[config.mk]
export PLATFORM = asap7
export DESIGN_NAME = cpu_dout_display
export DESIGN_NICKNAME = d
export VERILOG_FILES = /design/src/rtl/cpu_dout_display.sv
export SDC_FILE = /design/constraint.sdc
export NUM_CORES = 1
export LEC_CHECK = 0
export BUFFER_PORTS_ARGS = -buffer_cell BUFx2_ASAP7_75t_R
export CAP_MARGIN = 20
export CORE_MARGIN = 1
export CORE_UTILIZATION = 40
export CORNER = TC
export CTS_BUF_LIST = BUFx8_ASAP7_75t_R
export DETAILED_ROUTE_END_ITERATION = 10
export SETUP_SLACK_MARGIN = 20.0
export SLEW_MARGIN = 40
export SYNTH_ARGS = -nofsm -noshare
export SYNTH_HDL_FRONTEND = slang
export SYNTH_SLANG_ARGS = --single-unit
[constraint.sdc]
# times in ps, capacitances in fF
create_clock -name Clock -period 448 [get_ports Clock]
set_input_delay 89.6 -clock Clock [delete_from_list [all_inputs] [get_ports Clock]]
set_output_delay 89.6 -clock Clock [all_outputs]
set_load 5 [all_outputs]
[src/rtl/cpu_dout_display.sv]
// rtl/cpu_dout_display.sv - Dout/Dval capture, double-dabble decimal conversion, 4-digit 7-seg scan
// Optional hex display mode: define CPU_DOUT_DISPLAY_HEX_MODE_EN.
module cpu_dout_display #(
  parameter int SCAN_DIV = 50000
) (
  input  logic       Clock,
  input  logic       Reset,
  input  logic [7:0] Dout,
  input  logic       Dval,
  input  logic       Signed,
`ifdef CPU_DOUT_DISPLAY_HEX_MODE_EN
  input  logic       HexMode,
`endif
  output logic [6:0] Seg,
  output logic [3:0] Digit,
  output logic [7:0] Value,
  output logic       Busy
);

  localparam int CW = $clog2(SCAN_DIV);
  localparam logic [CW-1:0] SCAN_LAST = CW'(SCAN_DIV - 1);
  localparam logic [4:0] SYM_DASH  = 5'd16;
  localparam logic [4:0] SYM_BLANK = 5'd17;

  typedef enum logic [1:0] {IDLE, LOAD, SHIFT, DONE} state_t;

  state_t      state;
  logic        dval_d;
  logic        rise;
  logic        sgn;
  logic        conv_sgn;
  logic        pending;
  logic        hex_sel;
  logic        hex_req;
  logic        next_hex;
  logic [7:0]  next_val;
  logic [7:0]  mag;
  logic [11:0] bcd;
  logic [2:0]  iter;
  logic        disp_sgn;
  logic        disp_hex;
  logic [3:0]  disp_hun;
  logic [3:0]  disp_ten;
  logic [3:0]  disp_one;
  logic [CW-1:0] scan_cnt;
  logic [1:0]  digit_idx;
  logic [4:0]  sym;

`ifdef CPU_DOUT_DISPLAY_HEX_MODE_EN
  assign hex_sel = HexMode;
`else
  assign hex_sel = 1'b0;
`endif

  assign rise     = Dval & ~dval_d;
  assign next_hex = rise ? hex_sel : hex_req;
  assign next_val = rise ? Dout : Value;

  function automatic logic [11:0] dd_adjust(input logic [11:0] b);
    logic [11:0] r;
    for (int i = 0; i < 3; i++)
      r[i*4 +: 4] = (b[i*4 +: 4] >= 4'd5) ? b[i*4 +: 4] + 4'd3 : b[i*4 +: 4];
    return r;
  endfunction

  function automatic logic [6:0] seg_code(input logic [4:0] s);
    case (s)
      5'd0:    seg_code = 7'b1000000;
      5'd1:    seg_code = 7'b1111001;
      5'd2:    seg_code = 7'b0100100;
      5'd3:    seg_code = 7'b0110000;
      5'd4:    seg_code = 7'b0011001;
      5'd5:    seg_code = 7'b0010010;
      5'd6:    seg_code = 7'b0000010;
      5'd7:    seg_code = 7'b1111000;
      5'd8:    seg_code = 7'b0000000;
      5'd9:    seg_code = 7'b0010000;
      5'd10:   seg_code = 7'b0001000;
      5'd11:   seg_code = 7'b0000011;
      5'd12:   seg_code = 7'b1000110;
      5'd13:   seg_code = 7'b0100001;
      5'd14:   seg_code = 7'b0000110;
      5'd15:   seg_code = 7'b0001110;
      SYM_DASH: seg_code = 7'b0111111;
      default: seg_code = 7'b1111111;
    endcase
  endfunction

  always_ff @(posedge Clock or posedge Reset) begin
    if (Reset) begin
      state    <= IDLE;
      dval_d   <= 1'b0;
      Value    <= 8'd0;
      sgn      <= 1'b0;
      conv_sgn <= 1'b0;
      pending  <= 1'b0;
      hex_req  <= 1'b0;
      mag      <= 8'd0;
      bcd      <= 12'd0;
      iter     <= 3'd0;
      disp_sgn <= 1'b0;
      disp_hex <= 1'b0;
      disp_hun <= 4'd0;
      disp_ten <= 4'd0;
      disp_one <= 4'd0;
      Busy     <= 1'b0;
    end else begin
      dval_d <= Dval;
      Busy   <= (state != IDLE);
      if (rise) begin
        Value   <= Dout;
        sgn     <= Signed & Dout[7];
        hex_req <= hex_sel;
      end
      case (state)
        IDLE: begin
          if (rise) begin
            if (hex_sel) begin
              disp_hex <= 1'b1;
              disp_sgn <= 1'b0;
              disp_hun <= 4'd0;
              disp_ten <= Dout[7:4];
              disp_one <= Dout[3:0];
            end else begin
              state <= LOAD;
            end
          end
        end
        LOAD: begin
          // 8-bit two's-complement negate maps -128 onto 0x80, i.e. magnitude 128
          mag      <= sgn ? (~Value + 8'd1) : Value;
          conv_sgn <= sgn;
          bcd      <= 12'd0;
          iter     <= 3'd0;
          state    <= SHIFT;
          if (rise) pending <= 1'b1;
        end
        SHIFT: begin
          {bcd, mag} <= {dd_adjust(bcd), mag} << 1;
          iter       <= iter + 3'd1;
          if (iter == 3'd7) state <= DONE;
          if (rise) pending <= 1'b1;
        end
        DONE: begin
          pending <= 1'b0;
          // A rise landing in DONE itself is folded into the pending decision
          if ((pending | rise) && next_hex) begin
            disp_hex <= 1'b1;
            disp_sgn <= 1'b0;
            disp_hun <= 4'd0;
            disp_ten <= next_val[7:4];
            disp_one <= next_val[3:0];
            state    <= IDLE;
          end else begin
            disp_hex <= 1'b0;
            disp_sgn <= conv_sgn;
            disp_hun <= bcd[11:8];
            disp_ten <= bcd[7:4];
            disp_one <= bcd[3:0];
            state    <= (pending | rise) ? LOAD : IDLE;
          end
        end
        default: state <= IDLE;
      endcase
    end
  end

  always_comb begin
    sym = SYM_BLANK;
    case (digit_idx)
      2'd0: sym = {1'b0, disp_one};
      2'd1: if (disp_hex || disp_hun != 4'd0 || disp_ten != 4'd0) sym = {1'b0, disp_ten};
      2'd2: if (!disp_hex && disp_hun != 4'd0) sym = {1'b0, disp_hun};
      default: if (disp_sgn) sym = SYM_DASH;
    endcase
  end

  always_ff @(posedge Clock or posedge Reset) begin
    if (Reset) begin
      scan_cnt  <= '0;
      digit_idx <= 2'd0;
      Seg       <= 7'h7F;
      Digit     <= 4'hF;
    end else begin
      Seg   <= seg_code(sym);
      Digit <= ~(4'b0001 << digit_idx);
      if (scan_cnt == SCAN_LAST) begin
        scan_cnt  <= '0;
        digit_idx <= digit_idx + 2'd1;
      end else begin
        scan_cnt <= scan_cnt + 1'b1;
      end
    end
  end

endmodule

# After elaboration in Yosys (flattened, before gate mapping)
# Memory sizes are Yosys's and may differ from the RTL's. A register that Yosys moved wholly into a read port is not among the register bits.
# Index checks and enable logic that the tools add are counted.
word_totals:
  input_bits: 12
  latch_bits: 0
  wordCells: 88
  romBits: 224
  n_memories: 1
  ff_bits: 75
  ramBits: 0
mem_list:
  columns: ["memory", "words", "width", "rd", "rd_ports_with_merged_regs", "wr", "line", "source"]
  rows:
  - ["(no name shown)", 32, 7, 1, 1, 0, "67", "case (s)"]
op_classes:
  shift: 1
  n_eq_ne: 10
  n_mul: 0
  reduce_logical: 15
  div: 0
  muxes: 26
  order_cmp: 3
  n_bitwise: 6
  add_sub_neg: 7
op_table:
  columns: ["cell", "n"]
  rows:
  - ["case mux 12 bit (2 select lines)", 1]
  - ["two-way mux 4 bit", 5]
  - ["adder 16 x 1 -> 16 bit, second input constant", 1]
  - ["equality test 16 bit, second input constant", 1]
  - ["two-way mux 16 bit", 1]
  - ["two-way mux 8 bit", 2]
  - ["case mux 8 bit (2 select lines)", 1]
  - ["case mux 5 bit (3 select lines)", 1]
  - ["greater-or-equal comparator 4 x 3 -> 1 bit, second input constant", 3]
  - ["two-way mux 5 bit", 2]
  - ["adder 4 x 2 -> 4 bit, second input constant", 2]
  - ["adder 8 x 1 -> 8 bit, second input constant", 1]
  - ["inverter 8 bit", 1]
  - ["case mux 2 bit (4 select lines)", 1]
  - ["nonzero test 4 bit", 2]
  - ["two-way mux 1 bit", 7]
  - ["equality test 2 bit, second input constant", 3]
  - ["case mux 3 bit (2 select lines)", 1]
  - ["nonzero test 2 bit", 3]
  - ["equality test 2 x 1 -> 1 bit, second input constant", 2]
  - ["zero test 2 bit", 2]
  - ["two-way mux 2 bit", 2]
  - ["inequality test 2 bit, second input constant", 2]
  - ["inverter 4 bit", 1]
  - ["16 further kinds", 20]

# Depth between registers and ports, before layout
# Gate-level depths: netlist (run 1).
depth:
  ltp_word: 6
  ltp_mapped: 7

# Worst setup path before layout (run 1)
# OpenSTA, ideal clock, no wires.
synth_timing:
  path_type: "flip-flop to flip-flop"
  from: "reg scan_cnt[0]"
  to: "reg scan_cnt[14]"
  period_less_slack_ps: 357.3
  slack_ps: 90.7
  stages_incl_launch_ff: 7
  t_required_ps: 429.2
  path_buffers: 0
  t_arrival_ps: 338.5
  cell_sequence: "DFFASRHQNx1 -> OR4x1 -> OR5x1 -> OR5x1 -> OR3x1 -> XNOR2x2 -> AND2x2"
synth_via:
  elab_chain_cells: 2
synth_lines:
  columns: ["item", "line", "source"]
  rows:
  - ["from (decl)", "45", "logic [CW-1:0] scan_cnt;"]
  - ["from (signal assigned)", "191", "scan_cnt <= scan_cnt + 1'b1;"]
  - ["adder 16 x 1 -> 16 bit or equality test 16 bit (tied branches)", "191, 187", null]
  - ["two-way mux 16 bit (*)", "187", "if (scan_cnt == SCAN_LAST) begin"]
# Every way passes the cells marked *; elsewhere a longest branch is shown, timed or not.
# A chain may end at the register's enable or synchronous reset.

# Worst setup path after layout (run 1)
# Same ends and word-level chain as after synthesis.

==> results_dict.tcl, run 1 <==
set metrics [dict create \
    outcome "finished clean" \
    synth_top_cells_by_area "DFFASRHQNx1, AO21x1, INVx1" \
    multi_input_area_um2 30.7 \
    cp_data_required_time_ps 484 \
    cp-start-kind "flip-flop" \
    fp-row-count 47 \
    totalWireLength_um 1180 \
    firstDrtPassIters 3 \
    die_w_um 14.9 \
    r2r_slack_ps 73 \
    setup_viol 0 \
    finalMaxSlewViolations 0 \
    finalCritPeriodShare_pct 83.7 \
    die_y_um 14.9 \
    diodes 0 \
    area_delta_synth_final_pct 14.4 \
    r2r_start "scan_cnt[0]" \
    grt-ovfl-total 0 \
    vias_per_cell 6.63 \
    core-area_um2 162 \
    min_period_ps 375 \
    drt-m2-wl_um 474 \
    drc 0 \
    min_to "dval_d" \
    grt_max_degree 33 \
    hold_depth 1 \
    drt_iter0_markers 132 \
    io_buffer_count 31 \
    synth_seq_area_share_pct 47.0 \
    cp_max_fo 5 \
    ys_ff_latch 82 \
    hp-start "Dval" \
    cts_made_buffers 9 \
    grt_usage_pct 6.75 \
    ir_worst_vdd_mv 2.59 \
    syn_area_um2 66.1 \
    clkSlewWorstSetupHoldPaths_ps 17 \
    relSlewSlack_pct 48.6 \
    clk_latency_ps 54 \
    grt_pass1_vias 4074 \
    route.m4.wl_um 78 \
    finClkSkew_ps 3.33 \
    dp_cells 650 \
    yosysTopAreaCell "DFFASRHQNx1" \
    p_per_area_mw_per_mm2 11700 \
    r2r_cells 6 \
    m3_length_um 602 \
    synthArstFlopShare_pct 100 \
    total_leakage_power_nw 50.1 \
    drive_gt1_share_pct 24.9 \
    fill_cells 860 \
    maxCapViolCount 0 \
    htreeDepth 3 \
    grt_pass1_wl_um 1980 \
    initial_utilization_pct 40.7 \
    final_nets 579 \
    instances_no_fill 665 \
    cts_resized 0 \
    synth_top_area_share_pct 47.0 \
    num_vias 4408 \
    tns_ps 0 \
    synth_cell_types 29 \
    max_freq_mhz 2670 \
    cts_hold_buf 0 \
    worst_pin_slew_ps 165 \
    regArea_um2 31.1 \
    wl_per_cell_um 1.77 \
    dp_hpwl_um 857 \
    rr_endpoint "scan_cnt[14]" \
    crit_path_end_kind "flip-flop" \
    cp.arrival_ps 411 \
    cts_setup_buffers 0 \
    die_area_um2 221 \
    antenna_left 0 \
    yosys_warnings 1 \
    cp-startpoint "scan_cnt[0]" \
    hold_path.class "input port to flip-flop" \
    critPathKind "flip-flop to flip-flop" \
    cts_root_buffer "BUFx8" \
    synth_ff_type "DFFASRHQNx1" \
    synthCells 459 \
    rsz0062_at_grt "false" \
    cts.sinks 82 \
    avgSynthCellArea_um2 0.144 \
    place.gp.congestion 0.549 \
    hold_violations 0 \
    cts_max_path_buffers 2 \
    ios 32 \
    cts_tree "done" \
]
cell usage after synthesis (all sizes together), types with 3 or more instances:
master,n
DFFASRHQN,82
INV,60
AO21,52
AND3,22
BUF,22
NAND2,22
AND2,20
OR3,20
OA211,18
OA21,17
NOR2,16
XNOR2,16
OAI21,14
AND4,11
AO22,11
OR2,10
AOI21,9
OR4,9
XOR2,6
AO221,4
OAI22,4
AOI22,3
worst max-delay path, cell delays in order (launching register included):
cell and delay, ps:
DFFASRHQNx1 77, OR4x1 56, OR5x1 65, OR5x1 62, OR3x1 43, XNOR2x2 33
AND2x2 19
worst max path at each step:
stage                    to  slack [ps]
2_1_floorplan      Digit[0]          28
6_report       scan_cnt[14]          73
3_5_place_dp   scan_cnt[14]          78
5_1_grt        scan_cnt[14]          67
4_1_cts        scan_cnt[14]          74
3_3_place_gp   scan_cnt[14]          82
where the power goes:
group	internal [mW]	leakage, nW	total (mW)	switching (mW)
sequential	0.260	13.4	0.323	0.0625
clock	0.0729	2.56	0.150	0.0775
combinational	0.200	34.1	0.411	0.211
per-layer routing:
layer	part of all wire [%]	GRT usage [%]
M6	0	0
M2	40	15.5
M5	1.5	1.85
M4	6.6	1.96
M3	51	13.7
M7	0	0
cells by family after synthesis:
logic type             synth area share, %
AO/OA/AOI/OAI                         22.6
XOR/XNOR                              5.34
buffers and inverters                 6.40
flip-flops                            47.0
other                               0.0662
AND/OR/NAND/NOR                       18.6
layout make-up:
class                      count  area share [%]
multi-input combinational    294            40.6
sequential                    82            41.1
clock inverter                 6           0.540
clock buffer                   9            2.08
tie                           82            4.74
inverter                      60            3.49
timing repair buffer          38            3.80
tap                           94            3.62
placed cells by master, fill, tap and decap left out, drive strengths merged:
master      n
AOI21       9
AND5        2
AOI22       3
AND3       22
NAND2      22
OR5         2
AO21       52
OR2        10
OA21       17
XNOR2      16
BUF        47
INV        66
OAI22       4
AO211       1
OA211      18
DFFASRHQN  82
AO32        2
AO22       11
NOR3        1
AND2       20
NOR2       16
OAI21      14
TIEHI      82
OR4         9
OR3        20
XOR2        6
AND4       11
AOI211      2
AO221       4
flip-flops by register name, indices dropped and copies added (netlist names), 2 cells and up:
register,cells
disp_one,4
Digit,4
Value,8
disp_hun,4
mag,8
scan_cnt,16
disp_ten,4
iter,3
bcd,12
Seg,7
digit_idx,2
state,2
per-stage QoR:
step                utilization [%]  cell area [um^2]  worst slack, ps  hold WS (ps)  power (mW)
finish                         46.6              75.7             72.8          43.2       0.884
global route                   46.6              75.7             66.8          40.1       0.922
CTS                            46.6              75.7             73.9          40.8       0.889
detailed placement             45.4              73.7             78.2          56.6       0.738
global placement               45.4              73.7             82.2          55.4       0.734
floorplan                         -              69.6             27.9          53.8       0.692
Power figures use the tool's default switching activity.
==> run 2, diff against run 1 <==
clock period = 350 ps   (was 448 ps; I/O delays follow)
==> run 2 against run 1 <==
Fmax grew 17%; largest cell class unchanged; clock skew grew 0.85 ps; global-route usage is essentially flat; register-to-register slack lost 42 ps; wire length grew 1.6%.
==> results_dict.tcl, run 2 (synthesis gave the netlist of run 1 again) <==
set metrics [dict create \
    use_m3_pct 14.0 \
    cp_data_required_time_ps 386 \
    post-place-ws_ps 19.0 \
    cts_made_buffers 9 \
    cts_root_buffer "BUFx8" \
    grt_pass1_wl_um 1970 \
    clkSlewWorstSetupHoldPaths_ps 19 \
    totalWireLength_um 1190 \
    ir_worst_vdd_mv 3.99 \
    global_route.usage.m4_pct 2.70 \
    htreeDepth 3 \
    cts.sinks 82 \
    die_area_um2 221 \
    min_period_ps 320 \
    max_freq_mhz 3130 \
    drt-m2-wl_um 476 \
    drc 0 \
    setup_viol 0 \
    cp-start-kind "flip-flop" \
    wl_per_cell_um 1.76 \
    vias_per_cell 6.56 \
    cts_tree "done" \
    power_mw 1.16 \
    mostFrequentLayoutCells "DFFASRHQNx1, TIEHIx1, INVx1" \
    hold_violations 0 \
    clk_latency_ps 55 \
    p_per_area_mw_per_mm2 15100 \
    grt_pass1_vias 4129 \
    critPathKind "flip-flop to flip-flop" \
    crit_path_end_kind "flip-flop" \
    relSlewSlack_pct 57.4 \
    top_regs "scan_cnt (16), bcd (12)" \
    post-route-util_pct 47.6 \
    grt-ovfl-total 0 \
    place.gp.congestion 0.519 \
    instances_no_fill 677 \
    design_area_um2 77.3 \
    grt_use_m2_pct 15.0 \
    cts_resized 0 \
    m3_length_um 620 \
    core-area_um2 162 \
    finClkSkew_ps 4.18 \
    r2r_start "scan_cnt[2]" \
    busiest_layer "M2" \
    place_area_um2 74.6 \
    grt_usage_pct 6.75 \
    dp_hpwl_um 883 \
    finalCritPeriodShare_pct 91.3 \
    finalMaxSlewViolations 0 \
    num_vias 4439 \
    hold_path.class "input port to flip-flop" \
    final_nets 590 \
    maxCapViolCount 0 \
    regMostFlops "scan_cnt" \
    area_delta_synth_final_pct 17.0 \
    fill_cells 841 \
    cp.arrival_ps 356 \
    io_buffer_count 31 \
    cts_max_path_buffers 2 \
    fin_ws_ps 30.4 \
    rsz0062_at_grt "false" \
    total_leakage_power_nw 52.9 \
    firstDrtPassIters 6 \
    worst_pin_slew_ps 136 \
    drt_iter0_markers 106 \
    fp-row-count 47 \
    initial_utilization_pct 40.7 \
    die_y_um 14.9 \
    largest_register_ffs 16 \
    diodes 0 \
    grt_max_degree 49 \
    route.m4.wl_um 91 \
    cp-startpoint "scan_cnt[2]" \
    drive_gt1_share_pct 26.4 \
    cp_max_fo 4 \
    outcome "finished clean" \
    hp-start "Dval" \
    antenna_left 0 \
    dp_cells 659 \
    tns_ps 0 \
    finalHoldWorstSlack_ps 24.2 \
    die_w_um 14.9 \
    ios 32 \
]
[run 2: changes by cell type in the layout (fill, tap and decap cells not counted), sizes merged]
| cell | change |
|---|---|
| BUF | +13 |
| INV | -2 |
| CKINVDC | +1 |
[run 2: path summary, 6_finish.rpt]
check / end / slack (ps) / depth (start not counted)
min in group asynchronous: scan_cnt[13] / 35 / 2
hold / removal: dval_d / 24 / 1
hold reg to reg: mag[0] / 56 / 1
setup reg to reg: scan_cnt[14] / 30 / 6
setup / recovery: scan_cnt[14] / 30 / 6
max in group asynchronous: state[1] / 230 / 3
[run 2: area by class of cell]
type                       instances  area [um^2]  share of cell area (%)
tap                               94         2.74                    3.54
timing repair buffer              49         3.95                    5.11
inverter                          60         2.64                    3.41
sequential                        82         31.1                    40.2
clock inverter                     5        0.656                   0.848
clock buffer                      11         1.92                    2.49
tie                               82         3.59                    4.64
multi-input combinational        294         30.7                    39.8
[run 2: worst max-delay path, cell delays in order, from the launching register on]
cell	delay, ps
DFFASRHQNx1	62
OR4x1	43
OR5x1	49
OR5x1	50
OR3x1	43
XNOR2x2	33
AND2x2	19
[run 2: repair_timing]
action,in CTS,in global routing
setup buffers,1,1
hold buffers,0,0
pin swaps,0,1
endpoints found under the setup margin,2,2
[run 2: per-layer routing]
layer / vias to the layer above / part of all wire [%]
M7: - / 0
M6: 0 / 0
M5: 0 / 0.50
M4: 10 / 7.6
M3: 170 / 52
M2: 2523 / 40
M1: 1736 / -
[run 2: power by group]
group          internal [mW]  switching [mW]
combinational          0.261           0.277
clock                  0.114           0.104
sequential             0.333          0.0755
==> run 3, diff against run 2 <==
ABC_AREA = 1   (was unset)
==> run 3 against run 2 <==
Final cell count unchanged; die area down 1.0%; non-clock buffer count down 6; critical endpoint is now Seg[6]; largest cell class unchanged; largest power group unchanged; highest routed layer unchanged.
==> results_dict.tcl, run 3 <==
set metrics [dict create \
    vias_per_cell 6.09 \
    ios 32 \
    cts_made_buffers 9 \
    tns_ps 0 \
    dp_hpwl_um 850 \
    mostFrequentLayoutCells "INVx1, DFFASRHQNx1, TIEHIx1" \
    syn_area_um2 65.3 \
    synth_seq_area_share_pct 47.6 \
    grt_usage_pct 6.64 \
    die_y_um 14.8 \
    top_regs "scan_cnt (16), bcd (12)" \
    crit_top_cell "AO21x1" \
    cts_resized 0 \
    finClkSkew_ps 2.99 \
    cpPeakStageDelay_ps 83 \
    finalCritPeriodShare_pct 86.8 \
    synthTopCellsByCount "INVx1, DFFASRHQNx1, AO21x1" \
    grt-ovfl-total 0 \
    crit_chain "BUFx3, OR4x1, NAND2x2, INVx2, AO21x1, AO21x1, AOI21x1" \
    cts_hold_buf 0 \
    relSlewSlack_pct 71.2 \
    total_leakage_power_nw 50.0 \
    regMostFlops "scan_cnt" \
    hold_violations 0 \
    route.m4.wl_um 75 \
    post-route-util_pct 47.0 \
    place.gp.congestion 0.535 \
    yosysTopAreaCell "DFFASRHQNx1" \
    setup_viol 0 \
    antenna_left 0 \
    min_period_ps 304 \
    clkSlewWorstSetupHoldPaths_ps 17 \
    final_nets 590 \
    max_freq_mhz 3290 \
    fp-row-count 47 \
    ir_worst_vdd_mv 4.78 \
    initial_utilization_pct 40.4 \
    grt_max_degree 37 \
    drc 0 \
    largest_register_ffs 16 \
    yosys_warnings 1 \
    critPathKind "flip-flop to flip-flop" \
    synth_comb_area_leader "compound AO/OA/AOI/OAI gates" \
    grt_pass1_vias 3954 \
    area_delta_synth_final_pct 16.4 \
    die_w_um 14.8 \
    worst_pin_slew_ps 92.1 \
    slowest_stage "DFFASRHQNx1" \
    synth_top_cells_by_area "DFFASRHQNx1, AO21x1, INVx1" \
    synthCells 457 \
    drt-m2-wl_um 431 \
    maxCapViolCount 0 \
    hold_path.class "input port to async pin" \
    ys_ff_latch 82 \
    outcome "finished clean" \
    rsz0062_at_grt "false" \
    synthAdderAreaFrac_pct 0.201 \
    power_mw 1.12 \
    finalHoldWorstSlack_ps 17.9 \
    totalWireLength_um 1090 \
    grt_pass1_wl_um 1840 \
    diodes 0 \
    cp-start-kind "flip-flop" \
    cp_data_required_time_ps 385 \
    drive_gt1_share_pct 21.3 \
    cp_max_fo 9 \
    synth.most_common_cell "INVx1" \
    cp.arrival_ps 339 \
    cts.sinks 82 \
    avgSynthCellArea_um2 0.143 \
    cts_setup_buffers 0 \
    synthArstFlopShare_pct 100 \
    wl_per_cell_um 1.61 \
    drt_iter0_markers 93 \
    core-area_um2 162 \
    htreeDepth 3 \
    p_per_area_mw_per_mm2 14800 \
    final_common_cell "INVx1" \
    cts_root_buffer "BUFx8" \
    finalMaxSlewViolations 0 \
    io_buffer_count 31 \
    synth_top_area_share_pct 47.6 \
    synth-simple-area-share_pct 16.9 \
    cts_tree "done" \
    die_area_um2 218 \
    num_vias 4122 \
    cts_max_path_buffers 2 \
    synth_ff_type "DFFASRHQNx1" \
    synth_cell_types 36 \
    synth_xor_area_share_pct 4.91 \
    crit_path_end_kind "flip-flop" \
    clk_latency_ps 54 \
    firstDrtPassIters 2 \
    m3_length_um 567 \
    synth_compound_area_share_pct 21.3 \
]
-- run 3: cell types whose count changed in the layout (fill, tap and decap cells not counted), sizes merged, moves of 6 or more --
cell   delta
INV      +43
OA211    -17
NOR2     +16
XNOR2    -16
OR3      -14
XOR2     +14
AND2     -10
OR2      -10
BUF       -8
OR4       -8
AO22      +7
AO21      -6
NAND3     +6
-- run 3: path summary, 6_finish.rpt --
check                             start           to  slack (ps)  cells after the start
setup / recovery           digit_idx[1]       Seg[6]          46                      7
hold / removal                    Reset         Busy          18                      2
setup reg to reg           digit_idx[1]       Seg[6]          46                      7
hold reg to reg             scan_cnt[0]  scan_cnt[0]          54                      0
max in group asynchronous         Reset       Seg[0]         230                      4
min in group Clock                 Dval       dval_d          30                      1
-- run 3: kinds of logic after synthesis --
logic type,Yosys count
adders and majority gates,1
DFF,82
xor gates and xnor gates,20
AOI/OAI and AO/OA,126
buffers and inverters,114
other,1
and+or+nand+nor,113
-- run 3: layout make-up --
cell class              instances  area [um^2]
well taps                      94         2.74
multi-input cells             260         28.3
repair buffers                 43         3.66
tie cells                      82         3.59
fillers                       852         85.7
clock buffers                   9         1.57
inverters                     100         4.65
clock inverters                 7        0.437
flip-flops and latches         82         31.1
-- run 3: stage by stage --
stage / area, um^2 / worst slack (ps) / std cells
4_1_cts: 75.5 / 47.4 / 675
5_1_grt: 76.0 / 38.7 / 677
2_1_floorplan: 68.9 / 69.8 / 538
3_5_place_dp: 73.5 / 47.3 / 659
3_3_place_gp: 73.5 / 50.4 / 659
6_report: 76.0 / 46.1 / 677
-- run 3: routing by layer --
layer	global-route usage (%)	vias up	share of wire, %
M7	0	-	0
M2	14.0	2340	40
M5	1.48	0	1.5
M6	0	0	0
M3	14.1	123	52
M1	-	1644	-
M4	2.77	15	6.9
-- run 3: power breakdown --
part,switching (mW),internal [mW]
clock network,0.0982,0.0933
registers,0.0598,0.339
logic,0.299,0.232
-- run 3: worst max-delay path: cells and delay by family, from the launching register on --
kind	cells	cell delay, ps
simple gates	2	77
compound gates	3	61
buf+inv	2	62
flops	1	83
